File: src/rtl/card_pkg.sv
// Card codes and their active-low seven-segment patterns (bit 6 = segment g),
// shared by the card encoder and the bus reader.
package card_pkg;

  typedef enum logic [3:0] {
    CARD_BLANK = 4'd0,
    CARD_ACE   = 4'd1,
    CARD_2     = 4'd2,
    CARD_3     = 4'd3,
    CARD_4     = 4'd4,
    CARD_5     = 4'd5,
    CARD_6     = 4'd6,
    CARD_7     = 4'd7,
    CARD_8     = 4'd8,
    CARD_9     = 4'd9,
    CARD_10    = 4'd10,
    CARD_JACK  = 4'd11,
    CARD_QUEEN = 4'd12,
    CARD_KING  = 4'd13
  } card_t;

  localparam logic [6:0] SEG_BLANK = 7'b1111111;
  localparam logic [6:0] SEG_ACE   = 7'b0001000;
  localparam logic [6:0] SEG_2     = 7'b0100100;
  localparam logic [6:0] SEG_3     = 7'b0110000;
  localparam logic [6:0] SEG_4     = 7'b0011001;
  localparam logic [6:0] SEG_5     = 7'b0010010;
  localparam logic [6:0] SEG_6     = 7'b0000010;
  localparam logic [6:0] SEG_7     = 7'b1111000;
  localparam logic [6:0] SEG_8     = 7'b0000000;
  localparam logic [6:0] SEG_9     = 7'b0010000;
  localparam logic [6:0] SEG_10    = 7'b1000000;
  localparam logic [6:0] SEG_JACK  = 7'b1100001;
  localparam logic [6:0] SEG_QUEEN = 7'b0011000;
  localparam logic [6:0] SEG_KING  = 7'b0001001;

endpackage

File: src/rtl/seg7_to_card.sv
// Exact-match decode of an active-low segment pattern back to a card code.
module seg7_to_card
  import card_pkg::*;
(
  input  logic [6:0] seg_pat,
  output card_t      code,
  output logic       legal
);

  always_comb begin
    code  = CARD_BLANK;
    legal = 1'b1;
    case (seg_pat)
      SEG_BLANK: code = CARD_BLANK;
      SEG_ACE:   code = CARD_ACE;
      SEG_2:     code = CARD_2;
      SEG_3:     code = CARD_3;
      SEG_4:     code = CARD_4;
      SEG_5:     code = CARD_5;
      SEG_6:     code = CARD_6;
      SEG_7:     code = CARD_7;
      SEG_8:     code = CARD_8;
      SEG_9:     code = CARD_9;
      SEG_10:    code = CARD_10;
      SEG_JACK:  code = CARD_JACK;
      SEG_QUEEN: code = CARD_QUEEN;
      SEG_KING:  code = CARD_KING;
      default:   legal = 1'b0;
    endcase
  end

endmodule

File: src/rtl/seg7_card_reader.sv
// Monitors a multiplexed seven-segment bus, debounces each digit's pattern and
// reports every change of a digit's committed card through a valid/ready port.
module seg7_card_reader
  import card_pkg::*;
#(
  parameter int unsigned NUM_DIGITS = 6,
  parameter int unsigned STABLE_CNT = 3
) (
  input  logic                    clk,
  input  logic                    reset,
  input  logic                    seg_valid,
  input  logic [2:0]              digit_sel,
  input  logic [6:0]              seg_pat,
  output logic                    evt_valid,
  input  logic                    evt_ready,
  output logic [2:0]              evt_idx,
  output logic [3:0]              evt_card,
  output logic [4*NUM_DIGITS-1:0] cards_flat,
  output logic                    err,
  output logic [2:0]              err_idx,
  input  logic                    err_clr
);

  localparam int unsigned CNT_W = $clog2(STABLE_CNT + 1);
  localparam logic [CNT_W-1:0] CNT_MAX = CNT_W'(STABLE_CNT);
  localparam logic [0:0] ST_IDLE    = 1'b0;
  localparam logic [0:0] ST_PRESENT = 1'b1;

  logic [6:0]       cand_pat_q [NUM_DIGITS];
  logic [6:0]       cand_pat_d [NUM_DIGITS];
  logic [CNT_W-1:0] cand_cnt_q [NUM_DIGITS];
  logic [CNT_W-1:0] cand_cnt_d [NUM_DIGITS];
  card_t            committed_q[NUM_DIGITS];
  card_t            committed_d[NUM_DIGITS];
  logic [NUM_DIGITS-1:0] pending_q, pending_d, pend_set, pend_clr, pick_onehot;
  logic [0:0]       state_q, state_d;
  logic [2:0]       evt_idx_q, evt_idx_d, err_idx_q, err_idx_d, pick_idx;
  card_t            evt_card_q, evt_card_d, pick_card, dec_code;
  logic             err_q, err_d, dec_legal, strobe_ok, commit_fire, pick_found;

  seg7_to_card u_dec (
    .seg_pat (seg_pat),
    .code    (dec_code),
    .legal   (dec_legal)
  );

  assign strobe_ok = seg_valid && (32'(digit_sel) < NUM_DIGITS);

  // Debounce per digit; a commit fires only on the strobe that reaches STABLE_CNT.
  always_comb begin
    cand_pat_d  = cand_pat_q;
    cand_cnt_d  = cand_cnt_q;
    committed_d = committed_q;
    pend_set    = '0;
    err_d       = err_q;
    err_idx_d   = err_idx_q;
    commit_fire = 1'b0;
    if (err_clr) err_d = 1'b0;
    for (int unsigned i = 0; i < NUM_DIGITS; i++) begin
      if (strobe_ok && digit_sel == 3'(i)) begin
        if (seg_pat == cand_pat_q[i]) begin
          if (cand_cnt_q[i] != CNT_MAX) cand_cnt_d[i] = cand_cnt_q[i] + CNT_W'(1);
          commit_fire = (cand_cnt_q[i] == CNT_MAX - CNT_W'(1));
        end else begin
          cand_pat_d[i] = seg_pat;
          cand_cnt_d[i] = CNT_W'(1);
          commit_fire   = (STABLE_CNT == 1);
        end
        if (commit_fire) begin
          if (!dec_legal) begin
            err_d     = 1'b1;
            err_idx_d = digit_sel;
          end else if (dec_code != committed_q[i]) begin
            committed_d[i] = dec_code;
            pend_set[i]    = 1'b1;
          end
        end
      end
    end
  end

  always_comb begin
    pick_found  = 1'b0;
    pick_idx    = '0;
    pick_card   = CARD_BLANK;
    pick_onehot = '0;
    for (int unsigned i = 0; i < NUM_DIGITS; i++) begin
      if (pending_q[i] && !pick_found) begin
        pick_found     = 1'b1;
        pick_idx       = 3'(i);
        pick_card      = committed_q[i];
        pick_onehot[i] = 1'b1;
      end
    end
  end

  // Set of a pending bit wins over the clear issued when that digit is picked.
  always_comb begin
    state_d    = state_q;
    evt_idx_d  = evt_idx_q;
    evt_card_d = evt_card_q;
    pend_clr   = '0;
    case (state_q)
      ST_IDLE: begin
        if (pick_found) begin
          state_d    = ST_PRESENT;
          evt_idx_d  = pick_idx;
          evt_card_d = pick_card;
          pend_clr   = pick_onehot;
        end
      end
      ST_PRESENT: if (evt_ready) state_d = ST_IDLE;
      default:    state_d = ST_IDLE;
    endcase
    pending_d = (pending_q & ~pend_clr) | pend_set;
  end

  always_ff @(posedge clk or posedge reset) begin
    if (reset) begin
      for (int unsigned i = 0; i < NUM_DIGITS; i++) begin
        cand_pat_q[i]  <= '1;
        cand_cnt_q[i]  <= '0;
        committed_q[i] <= CARD_BLANK;
      end
      pending_q  <= '0;
      state_q    <= ST_IDLE;
      evt_idx_q  <= '0;
      evt_card_q <= CARD_BLANK;
      err_q      <= 1'b0;
      err_idx_q  <= '0;
    end else begin
      cand_pat_q  <= cand_pat_d;
      cand_cnt_q  <= cand_cnt_d;
      committed_q <= committed_d;
      pending_q   <= pending_d;
      state_q     <= state_d;
      evt_idx_q   <= evt_idx_d;
      evt_card_q  <= evt_card_d;
      err_q       <= err_d;
      err_idx_q   <= err_idx_d;
    end
  end

  always_comb begin
    cards_flat = '0;
    for (int unsigned i = 0; i < NUM_DIGITS; i++) cards_flat[4*i +: 4] = committed_q[i];
  end

  assign evt_valid = (state_q == ST_PRESENT);
  assign evt_idx   = evt_idx_q;
  assign evt_card  = evt_card_q;
  assign err       = err_q;
  assign err_idx   = err_idx_q;

endmodule

File: config.mk
export PLATFORM = asap7
export DESIGN_NAME = seg7_card_reader
export DESIGN_NICKNAME = d
export VERILOG_FILES = /design/src/rtl/card_pkg.sv /design/src/rtl/seg7_to_card.sv /design/src/rtl/seg7_card_reader.sv
export SDC_FILE = /design/constraint.sdc
export NUM_CORES = 1
export LEC_CHECK = 0
export BUFFER_PORTS_ARGS = -buffer_cell BUFx2_ASAP7_75t_R
export CORE_MARGIN = 2
export CORE_UTILIZATION = 55
export CORNER = TC
export CTS_CLUSTER_DIAMETER = 30
export CTS_CLUSTER_SIZE = 24
export DETAILED_ROUTE_END_ITERATION = 10
export GPL_TIMING_DRIVEN = 0
export PLACE_DENSITY = 0.79
export SYNTH_ARGS = -nofsm -noshare
export SYNTH_HDL_FRONTEND = slang
export SYNTH_SLANG_ARGS = --single-unit
export TNS_END_PERCENT = 1
File: constraint.sdc
# times in ps, capacitances in fF
create_clock -name clk -period 475 [get_ports clk]
set_input_delay 95 -clock clk [delete_from_list [all_inputs] [get_ports clk]]
set_output_delay 95 -clock clk [all_outputs]
set_load 0.5 [all_outputs]
==> results of run 1 <==
==> layout make-up <==
class                      count  area share [%]
inverter                      67            3.00
tie                           96            4.25
multi-input combinational    387            43.4
timing repair buffer          48            4.17
clock inverter                 4           0.635
sequential                    96            36.9
tap                           90            2.66
clock buffer                  12            1.49
buffer                        36            3.52
==> kinds of logic after synthesis <==
kind of cell | count (synthesis)
XOR/XNOR | 68
AO/OA/AOI/OAI | 142
other | 1
AND/OR/NAND/NOR | 177
buffers and inverters | 103
flip-flops | 96
==> worst max-delay path, stage by stage <==
cell	delay [ps]
BUFx2	19
BUFx3	29
NOR2x1	26
AND5x1	46
NOR2x1	22
OA21x2	30
BUFx3	32
AO21x1	27
BUFx3	27
NAND2x1	14
OA21x2	24
==> cell usage in the layout, fill, tap and decap left out, types with 15 or more instances in the layout <==
master       instances
AND4x1              15
DFFASRHQNx1         96
NAND2x1             80
TIEHIx1             96
BUFx2               64
OA21x2              75
AND3x1              20
XNOR2x2             33
XOR2x2              29
INVx1               66
AO21x1              22
==> layer usage <==
| layer | wire length (µm) | up-vias |
|---|---|---|
| M7 | 0 | - |
| M6 | 0 | 0 |
| M5 | 43 | 0 |
| M4 | 167 | 47 |
| M3 | 857 | 372 |
| M2 | 613 | 3220 |
| M1 | - | 2154 |
==> metrics by stage <==
| stage | std cells | hold WS (ps) | total power, mW | worst slack (ps) | cell area (µm²) |
|---|---|---|---|---|---|
| after floorplan | 682 | 54.9 | 0.406 | 105 | 89.9 |
| after global placement | 818 | 56.4 | 0.429 | 64.9 | 95.8 |
| after detailed placement | 820 | 57.1 | 0.433 | 63.0 | 96.6 |
| after CTS | 836 | 30.3 | 0.576 | 133 | 98.7 |
| after global routing | 836 | 28.1 | 0.592 | 125 | 98.7 |
| final | 836 | 32.7 | 0.574 | 127 | 98.7 |
==> report_power, final <==
part	internal [mW]	switching (mW)	leakage (nW)
registers	0.250	0.0283	18.3
logic	0.0872	0.0611	60.4
clock network	0.0624	0.0852	2.37
total	0.399	0.175	81.1
==> sequential cells by signal, indices dropped and copies added (netlist names) <==
register    cells
err             1
err_idx         3
evt_card        4
cand_cnt_q     12
evt_valid       1
cards_flat     24
evt_idx         3
pending_q       6
cand_pat_q     42
==> worst paths after layout <==
| kind | cells past startpoint | to | slack, ps |
|---|---|---|---|
| max in group asynchronous | 4 | cand_pat_q[41]$_DFFE_PP1P_ | 284 |
| min in group asynchronous | 2 | evt_card[2]$_DFFE_PP0P_ | 38 |
| max | 11 | cards_flat[3]$_DFFE_PP0P_ | 127 |
| min reg2reg | 1 | err$_DFF_PP0_ | 56 |
| max reg2reg | 8 | cards_flat[22]$_DFFE_PP0P_ | 138 |
| min | 2 | evt_valid$_DFF_PP0_ | 33 |
==> impl_results.md, run 1 <==
- Synth area leaders: DFFASRHQNx1 (42%), OA21x2 (8.9%), NAND2x1 (8.2%), XNOR2x2 (6.2%), XOR2x2 (5.4%)
- Avg Synthesized Cell Area: 0.146 µm²
- Sequential-to-total area share from yosys stat: 42.5%
- Initial DRC Count: between 150 and 200
- Top post-synthesis cells by count: DFFASRHQNx1 (96), NAND2x1 (80), OA21x2 (75), INVx1 (67), XNOR2x2 (33)
- H-tree depth: 3
- Die Y: 16.5 µm
- Port Buffers: between 40 and 50
- Hold_sp: evt_ready
- M2 Track Usage GR: 16.9%
- Simple-gate share of the synthesized area: around a fifth
- Multi-input logic area: between 40 and 50 µm²
- Count leader, synth: DFFASRHQNx1
- First-pass GRT wire length: 2650 µm
- Final-layout fill cell count: 780
- Gr ovfl total: 0
- DRC viols: 0
- Detailed-router iteration count before antenna repair: 3
- Worst Setup SP: seg_pat[0]
- Slew @ Worst Pin: between 100 and 150 ps
- Compound-Gate Fraction of Synth Area: 17.6%
- Register Area: ~36 µm²
- Fraction of layout instances using a drive strength above 1: 35.7%
- Antenna Cells: 0
- Via density: approximately 7
- Worst r2r src: cand_pat_q[2]$_DFFE_PP1P_
- Mapped Area: ~86 µm²
- Routed vias: 5,793
- Die ar.: ~270 µm²
- Post-DP HPWL: roughly 1300 µm
- Setup Fix Bufs, Post-CTS: 0
- M4 Resource Use GR: about 1.9%
- Wire per inst: 2.01 µm
- Hold Path Class: input port to flop
- Max Cap Violations: 0
- Core ar.: around 150 µm²
- Root buffer cell: BUFx4
- Setup TNS: 0 ps
- Primary FF master, synth: DFFASRHQNx1
- Max Freq: 2870 MHz
- GRT Max-Usage Layer: M2
- Gpl congestion: about 0.58
- Startpoint Class: input port
- Crit path time final: 348 ps
- NumNets Final: between 700 and 800
- RSZ-0062 raised after global routing: false
- Clock latency on the worst-skew pair: between 60 and 70 ps
- CTS tree: done
- Post-Route WL: about 1700 µm
- Num rows: 45
- Async S/R FF share, synth: between 90% and 100%
- Ys Warns: 1
- Boundary Pins: between 50 and 60
- Num CTS Buffers: 9
- Clock buffer depth: 2
- Status: finished, final reports clean
- Final Hold Vio Count: 0
- Worst-path clk slew: between 20 and 30 ps
- CP Data Arrival Time: roughly 400 ps
- Slew headroom: between 60% and 70%
- Post-layout util: 65.4%
- Largest family of logic cells by synthesized area: simple AND/OR/NAND/NOR gates
- Final setup skew: 4.76 ps
- XOR/XNOR Fraction of Synth Area: between 10% and 20%
- CP endpoint kind: flop
- Post-cts resize count: 0
- Clock Sink Count: 96
- Pleak: between 80 and 90 nW
- Synth cell types: 33
- Worst-path fanout max: 10
- Post-Synthesis Cells: approximately 600
- Adder-Cell Fraction of Synth Area: 0%
- Final period util: about three quarters
- GRT Total Usage: under 10%
- Crit Path Class: input port to flop
- M3 usage: 16.0%
- Die Wd: around 16 µm
- Final ANT Viol Nets: 0
- Final Setup Violations: 0
- Initial Util: 56.8%
- FF+latch count, synth: 96
- Area growth, synth to finish: 15.2%
- Pin count of the biggest net entering global routing: 37
- Worst vdd ir: 1930 µV
- Hold buffers post-CTS: 0
- Critical Path RT: around 520 ps
- PD cells: about 5800 mW/mm²
- Vias in the first global route: between 5,000 and 6,000
- Slew Limit Fails: 0
- Synth top area share: 42.5%
- Yosys top cell by area: DFFASRHQNx1
Power figures use the tool's default switching activity.
==> run 2, diff against run 1 <==
--- a/config.mk
+++ b/config.mk
@@ -5,6 +5,7 @@
 export SDC_FILE = /design/constraint.sdc
 export NUM_CORES = 1
 export LEC_CHECK = 0
+export ABC_AREA = 1
 export BUFFER_PORTS_ARGS = -buffer_cell BUFx2_ASAP7_75t_R
 export CORE_MARGIN = 2
 export CORE_UTILIZATION = 55
@@ -13,7 +14,7 @@
 export CTS_CLUSTER_SIZE = 24
 export DETAILED_ROUTE_END_ITERATION = 10
 export GPL_TIMING_DRIVEN = 0
-export PLACE_DENSITY = 0.79
+export PLACE_DENSITY = 0.75
 export SYNTH_ARGS = -nofsm -noshare
 export SYNTH_HDL_FRONTEND = slang
 export SYNTH_SLANG_ARGS = --single-unit
==> constraint.sdc (replaced) <==
# times in ps, capacitances in fF
create_clock -name clk -period 340 [get_ports clk]
set_input_delay 68 -clock clk [delete_from_list [all_inputs] [get_ports clk]]
set_output_delay 68 -clock clk [all_outputs]
set_load 0.5 [all_outputs]
==> run 2 against run 1 <==
  * Worst setup slack got worse by 110 ps
  * Clock skew grew 0.35 ps
  * Cell count up 19%
  * Sequential power increased by 17%
  * Sequential share of layout area is 5.3 points lower
  * Clock-buffer cell count shrank 2
  * Hold slack worse by 26 ps
  * Synthesized cell count up 26%
  * Utilization fell by 1.1 points
  * Flip-flop and latch count did not move
  * Largest cell class unchanged
==> impl_results.md, run 2 <==
- Status: finished, final reports clean
- Synth area leaders: DFFASRHQNx1 (36%), NAND2x1 (14%), XOR2x2 (11%), OA21x2 (5.7%), OAI21x1 (5.5%)
- First-pass GRT wire length: 3170 µm (+20%)
- Antenna Cells: 0 (unchanged)
- Detailed-router iteration count before antenna repair: 4 (+1)
- Post-Route WL: 1960 µm (+17%)
- Async S/R FF share, synth: 100% (unchanged)
- Port Buffers: 43 (-6.5%)
- Max reg flops: 42 (unchanged)
- Slew headroom: 58.5% (-6.8 points)
- Initial Util: 57.1% (+0.30 points)
- Post-DP HPWL: 1540 µm (+21%)
- Top Metal Used: M5
- H-tree depth: 3 (unchanged)
- Pre-CTS setup slack: -46.6 ps (-110 ps)
- Most frequent cells in the layout: NAND2x1 (160), DFFASRHQNx1 (96), TIEHIx1 (96), INVx1 (70), XOR2x2 (68)
- Startpoint Class: flop
- Wire length on M2: 723 µm (+18%)
- Hold Path Class: input port to flop
- Count leader, synth: NAND2x1
- Root buffer cell: BUFx4
- Yosys top cell by area: DFFASRHQNx1
- CP endpoint kind: flop
- Worst r2r src: cand_pat_q[1]$_DFFE_PP1P_
- Core ar.: 179 µm² (+19%)
- Hold Path End: evt_valid$_DFF_PP0_
- Worst-path fanout max: 5 (-5)
- Primary FF master, synth: DFFASRHQNx1
- Total Power: 718 µW (+25%)
- Num CTS Buffers: 9 (unchanged)
- Mapped Area: 102 µm² (+19%)
- Boundary Pins: 51 (unchanged)
- GRT Total Usage: 7.87% (+0.25 points)
- R2r setup slk: 12 ps (-125 ps)
- DRC viols: 0 (unchanged)
- Routed vias: 6,567 (+13%)
- Max Freq: roughly 3100 MHz
- Post-route worst setup slack: 12.5 ps (-115 ps)
- Die Y: 17.6 µm (+7.0%)
- Clock Sink Count: 96 (unchanged)
- Vias in the first global route: 6,414 (+21%)
- Worst r2r dst: cards_flat[23]$_DFFE_PP0P_
- Crit path time final: ~330 ps
- Ys Warns: 1 (unchanged)
- Worst Setup SP: cand_pat_q[1]$_DFFE_PP1P_
- Clock latency on the worst-skew pair: 67 ps (about the same)
- Final Hold Vio Count: 0 (unchanged)
- FF+latch count, synth: 96 (unchanged)
- Gr ovfl total: 0 (unchanged)
- R2r worst-path depth: 8 (unchanged)
- Design area: 115 µm² (+17%)
- Initial DRC Count: 119 (-28%)
- PD cells: 6230 mW/mm² (+7.1%)
- Slew Limit Fails: 0 (unchanged)
- Hold_sp: evt_ready
- Commonest non-fill, non-tap cell in the layout: NAND2x1
- Final Setup Violations: 0 (unchanged)
- Fraction of layout instances using a drive strength above 1: 31.3% (-4.4 points)
- Max Cap Violations: 0 (unchanged)
- Via density: 6.61 (-4.7%)
- Reg with most FFs: cand_pat_q
- Synth cell types: 31 (-6.1%)
- Sequential-to-total area share from yosys stat: 35.6% (-6.9 points)
- Clock buffer depth: 2 (unchanged)
- Area after DPL: 113 µm² (+17%)
- M4 wire length: 133 µm (-20%)
- Critical Path RT: 390 ps (-134 ps)
- Num rows: 49 (+8.9%)
- Crit Path Class: flop to flop
- NumNets Final: 906 (+20%)
- Final setup skew: 5.11 ps (+0.347 ps)
- Slew @ Worst Pin: 133 ps (+21.8 ps)
- Area growth, synth to finish: 12.6%
- Top post-synthesis cells by count: NAND2x1 (160), DFFASRHQNx1 (96), INVx1 (71), XOR2x2 (68), NOR2x1 (58)
- Pin count of the biggest net entering global routing: 36 (-2.7%)
- Die Wd: 17.6 µm (+7.0%)
- Synth top area share: 35.6% (-6.9 points)
- Hold-critical path depth: 2 (unchanged)
- Final-layout fill cell count: 942 (+21%)
- M3 wire len: 1060 µm (+24%)
- Gpl congestion: 0.590 (+2.6%)
- Final ANT Viol Nets: 0 (unchanged)
- Die ar.: 311 µm² (+15%)
- CP Data Arrival Time: 377 ps (-19 ps)
- Worst vdd ir: 2230 µV (+16%)
- Pleak: 92.3 nW (+14%)
- Post-cts resize count: 0 (unchanged)
- Worst-path clk slew: 30 ps (about the same)
- RSZ-0062 raised after global routing: false
- Post-Synthesis Cells: 738 (+26%)
- CTS tree: done
- Avg Synthesized Cell Area: 0.139 µm² (-5.0%)
- Wire per inst: 1.97 µm (-1.8%)
- Final period util: 96.3%
## run 2: layout make-up
class | count | area, µm² | share of cell area, %
clock inverter | 6 | 0.729 | 0.633
buffer | 32 | 3.43 | 2.97
sequential | 96 | 36.4 | 31.6
multi-input combinational | 531 | 58.9 | 51.2
inverter | 78 | 3.59 | 3.11
clock buffer | 10 | 0.991 | 0.860
timing repair buffer | 47 | 4.11 | 3.57
tap | 98 | 2.86 | 2.48
tie | 96 | 4.20 | 3.64
## run 2: critical path, stage by stage (launching register included)
cell,delay (ps)
DFFASRHQNx1,72
XOR2x2,40
AND3x1,26
AND2x2,26
AND3x1,32
OAI21x1,32
AOI21x1,46
NAND2x1,17
NAND2x1,14
## run 2: cells by family after synthesis
logic type | Yosys count | share of synthesized area (%)
AO/OA/AOI/OAI | 146 | 16.0
flip-flops | 96 | 35.6
buffers and inverters | 110 | 6.82
other | 1 | 0.0427
AND/OR/NAND/NOR | 308 | 29.4
XOR/XNOR | 77 | 12.2
## run 2: through the flow
stage	hold slack [ps]	setup TNS [ps]	instances	utilization (%)
2_1_floorplan	54.8	-73.3	833	-
3_3_place_gp	56.5	-2460	974	62.8
3_5_place_dp	57.3	-1550	976	63.2
4_1_cts	1.97	0	992	64.1
5_1_grt	4.23	0	994	64.3
6_report	7.14	0	994	64.3
## run 2: where the power goes
part	leakage (nW)	internal [mW]	switching, mW
clock	1.75	0.0600	0.119
sequential	16.3	0.295	0.0311
combinational	74.2	0.117	0.0952
total	92.3	0.472	0.246
## run 2: worst max-delay path by stage
| stage | endpoint | cells past startpoint | slack [ps] |
|---|---|---|---|
| after CTS | cards_flat[18]$_DFFE_PP0P_ | 8 | 10 |
| after global routing | cards_flat[23]$_DFFE_PP0P_ | 8 | 0.4 |
| after floorplan | cards_flat[11]$_DFFE_PP0P_ | 12 | -7 |
| final | cards_flat[23]$_DFFE_PP0P_ | 8 | 12 |
| after detailed placement | cards_flat[18]$_DFFE_PP0P_ | 11 | -47 |
| after global placement | cards_flat[11]$_DFFE_PP0P_ | 12 | -44 |
## run 2: repair_timing
action | 4_1_cts | 5_1_grt
hold buffers | 0 | 1
hold endpoints to repair | 0 | 1
setup endpoints to repair | 0 | 4
setup buffers | 0 | 1
## run 2: layer usage
metal | global-route usage, % | vias to the layer above
M3 | 17.6 | 301
M4 | 1.46 | 44
M2 | 17.1 | 3694
M6 | 0 | 0
M5 | 1.77 | 0
M7 | 0 | -
M1 | - | 2528
==> run 3, diff against run 2 <==
--- a/config.mk
+++ b/config.mk
@@ -6,7 +6,7 @@
 export NUM_CORES = 1
 export LEC_CHECK = 0
 export ABC_AREA = 1
-export BUFFER_PORTS_ARGS = -buffer_cell BUFx2_ASAP7_75t_R
+export BUFFER_PORTS_ARGS = -buffer_cell BUFx3_ASAP7_75t_R
 export CORE_MARGIN = 2
 export CORE_UTILIZATION = 55
 export CORNER = TC
@@ -14,6 +14,7 @@
 export CTS_CLUSTER_SIZE = 24
 export DETAILED_ROUTE_END_ITERATION = 10
 export GPL_TIMING_DRIVEN = 0
+export HOLD_SLACK_MARGIN = 12.0
 export PLACE_DENSITY = 0.75
 export SYNTH_ARGS = -nofsm -noshare
 export SYNTH_HDL_FRONTEND = slang
==> constraint.sdc (replaced) <==
# times in ps, capacitances in fF
create_clock -name clk -period 315 [get_ports clk]
set_input_delay 63 -clock clk [delete_from_list [all_inputs] [get_ports clk]]
set_output_delay 63 -clock clk [all_outputs]
set_load 0.5 [all_outputs]
==> run 3 against run 2 <==
  * Clock-buffer cell count increased by 4
  * Clock skew decreased by 0.53 ps
  * Global-route usage about the same
  * Flip-flop and latch count unchanged
  * Worst setup slack got worse by 5.3 ps
  * First-iteration DRC count decreased by 20%
  * Die area unchanged
  * Largest cell class unchanged
  * Non-clock buffer count increased by 14
  * Fmax increased by 6.4%
  * Combinational power increased by 9.9%
==> impl_results.md, run 3 (same netlist as run 2, synthesis figures left out) <==
- GRT Total Usage: 7.82% (-0.046 points)
- Status: finished, final reports clean
- Hold-critical path depth: 3 (+1)
- M4 wire length: 155 µm (+17%)
- Max reg flops: 42 (unchanged)
- Area after DPL: 114 µm² (+0.55%)
- R2r setup slk: 7 ps (-5 ps)
- CP endpoint kind: flop
- Post-Route WL: 1940 µm (-1.0%)
- Area growth, synth to finish: 14.8%
- Worst Setup SP: cand_pat_q[6]$_DFFE_PP1P_
- Die Wd: 17.6 µm (unchanged)
- M3 wire len: 1020 µm (-3.5%)
- Via density: 6.62 (+0.13%)
- Clock latency on the worst-skew pair: 67 ps (about the same)
- PD cells: 7010 mW/mm² (+12%)
- Final ANT Viol Nets: 0 (unchanged)
- CP Data Arrival Time: 358 ps (-19 ps)
- Pleak: 98.1 nW (+6.3%)
- Worst r2r dst: cards_flat[22]$_DFFE_PP0P_
- First-pass GRT wire length: 3140 µm (-0.76%)
- Initial DRC Count: 95 (-20%)
- Wire per inst: 1.93 µm (-2.4%)
- Slew @ Worst Pin: 112 ps (-20.8 ps)
- Antenna Cells: 0 (unchanged)
- Clock Sink Count: 96 (unchanged)
- Crit Path Class: flop to flop
- Slew Limit Fails: 0 (unchanged)
- Startpoint Class: flop
- Design area: 118 µm² (+2.0%)
- Post-route worst setup slack: 7.21 ps (-5.28 ps)
- Max Cap Violations: 0 (unchanged)
- Most frequent cells in the layout: NAND2x1 (160), DFFASRHQNx1 (96), TIEHIx1 (96), INVx1 (68), XOR2x2 (68)
- Boundary Pins: 51 (unchanged)
- Initial Util: 57.1% (unchanged)
- Fraction of layout instances using a drive strength above 1: 32.7% (+1.5 points)
- Post-DP HPWL: 1530 µm (-0.85%)
- DRC viols: 0 (unchanged)
- Routed vias: 6,668 (+1.5%)
- Core ar.: 179 µm² (unchanged)
- Final period util: 97.7% (+1.4 points)
- Max Freq: 3250 MHz (+6.4%)
- Gr ovfl total: 0 (unchanged)
- CP endpoint: cards_flat[22]$_DFFE_PP0P_
- Worst r2r src: cand_pat_q[6]$_DFFE_PP1P_
- Port Buffers: 43 (unchanged)
- Critical Path RT: 365 ps (-25 ps)
- Gpl congestion: 0.594 (+0.66%)
- Pin count of the biggest net entering global routing: 37 (+2.8%)
- CTS tree: done
- Commonest non-fill, non-tap cell in the layout: NAND2x1
- Worst vdd ir: 3540 µV (+58%)
- Num CTS Buffers: 9 (unchanged)
- Worst-path fanout max: 5 (unchanged)
- WHS: 18.6 ps (+11.4 ps)
- Vias in the first global route: 6,219 (-3.0%)
- NumNets Final: 920 (+1.5%)
- Worst-path clk slew: 28 ps (-2 ps)
- Final setup skew: 4.57 ps (-0.535 ps)
- Die Y: 17.6 µm (unchanged)
- Crit path time final: 308 ps (-19.7 ps)
- R2r worst-path depth: 8 (unchanged)
- Hold Path Class: input port to flop
- Root buffer cell: BUFx4
- Wire length on M2: 719 µm (-0.55%)
- Slew headroom: 65.0% (+6.5 points)
- Total Power: 823 µW (+15%)
- RSZ-0062 raised after global routing: true
- Reg with most FFs: cand_pat_q
- H-tree depth: 3 (unchanged)
- Final Hold Vio Count: 0 (unchanged)
- Pre-CTS setup slack: -64.7 ps (-18.0 ps)
- Final Setup Violations: 0 (unchanged)
- Detailed-router iteration count before antenna repair: 6 (+2)
- Die ar.: 311 µm² (unchanged)
- Clock buffer depth: 2 (unchanged)
- Num rows: 49 (unchanged)
## run 3: changes by cell type in the layout (fill, tap and decap cells not counted), sizes merged
cell / before / now
BUF: 89 / 107
INV: 83 / 80
CKINVDC: 1 / 0
## run 3: how the worst min path moves through the flow
stage	from	end	slack, ps
after CTS	err_clr	err$_DFF_PP0_	14
after floorplan	evt_idx[2]$_DFFE_PP0P_	evt_idx[2]$_DFFE_PP0P_	55
after detailed placement	evt_idx[2]$_DFFE_PP0P_	evt_idx[2]$_DFFE_PP0P_	57
after global routing	digit_sel[0]	err_idx[0]$_DFF_PP0_	14
final	digit_sel[0]	err_idx[0]$_DFF_PP0_	19
after global placement	err$_DFF_PP0_	err$_DFF_PP0_	56
## run 3: final cells by class
| class | count | area (µm²) |
|---|---|---|
| inverters | 78 | 3.62 |
| clock buffers | 14 | 1.85 |
| plain buffers | 32 | 3.46 |
| tie cells | 96 | 4.20 |
| multi-input cells | 531 | 59.1 |
| well taps | 98 | 2.86 |
| fillers | 946 | 61.8 |
| repair buffers | 61 | 5.85 |
| flip-flops and latches | 96 | 36.4 |
| clock inverters | 2 | 0.204 |
## run 3: repair_timing
action / in CTS / in global routing
setup buffers: 1 / 10
hold buffers: 3 / 2
resized for setup: 1 / 4
pin swaps: 10 / 2
gates cloned: 0 / 0
setup endpoints to repair: 14 / 27
endpoints found under the hold margin: 7 / 2
## run 3: power by group
| part | internal (mW) | switching (mW) |
|---|---|---|
| combinational | 0.130 | 0.104 |
| clock | 0.114 | 0.124 |
| sequential | 0.318 | 0.0326 |
| total | 0.562 | 0.261 |
## run 3: metal layers
metal | part of all wire (%) | up-vias | track usage (%)
M3 | 53 | 327 | 17.0
M4 | 8.0 | 39 | 1.42
M2 | 37 | 3745 | 17.5
M6 | 0 | 0 | 0
M1 | - | 2557 | -
M5 | 2.3 | 0 | 1.81
M7 | 0 | - | 0
## run 3: through the flow
stage               instances  setup TNS (ps)  utilization, %
floorplan                 833            -924               -
global placement          974           -4605            63.1
detailed placement        976           -2851            63.5
CTS                       996           -6.36            64.9
global route             1008           -4.41            65.5
finish                   1008               0            65.5
## run 3: worst max-delay path: stages (launching register included)
cell and delay, ps:
DFFASRHQNx1 69, XOR2x2 39, AND3x1 27, AND2x2 27
AND3x4 28, OAI21x1 23, AOI21x1 42, NAND2x1 18
NAND2x1 13
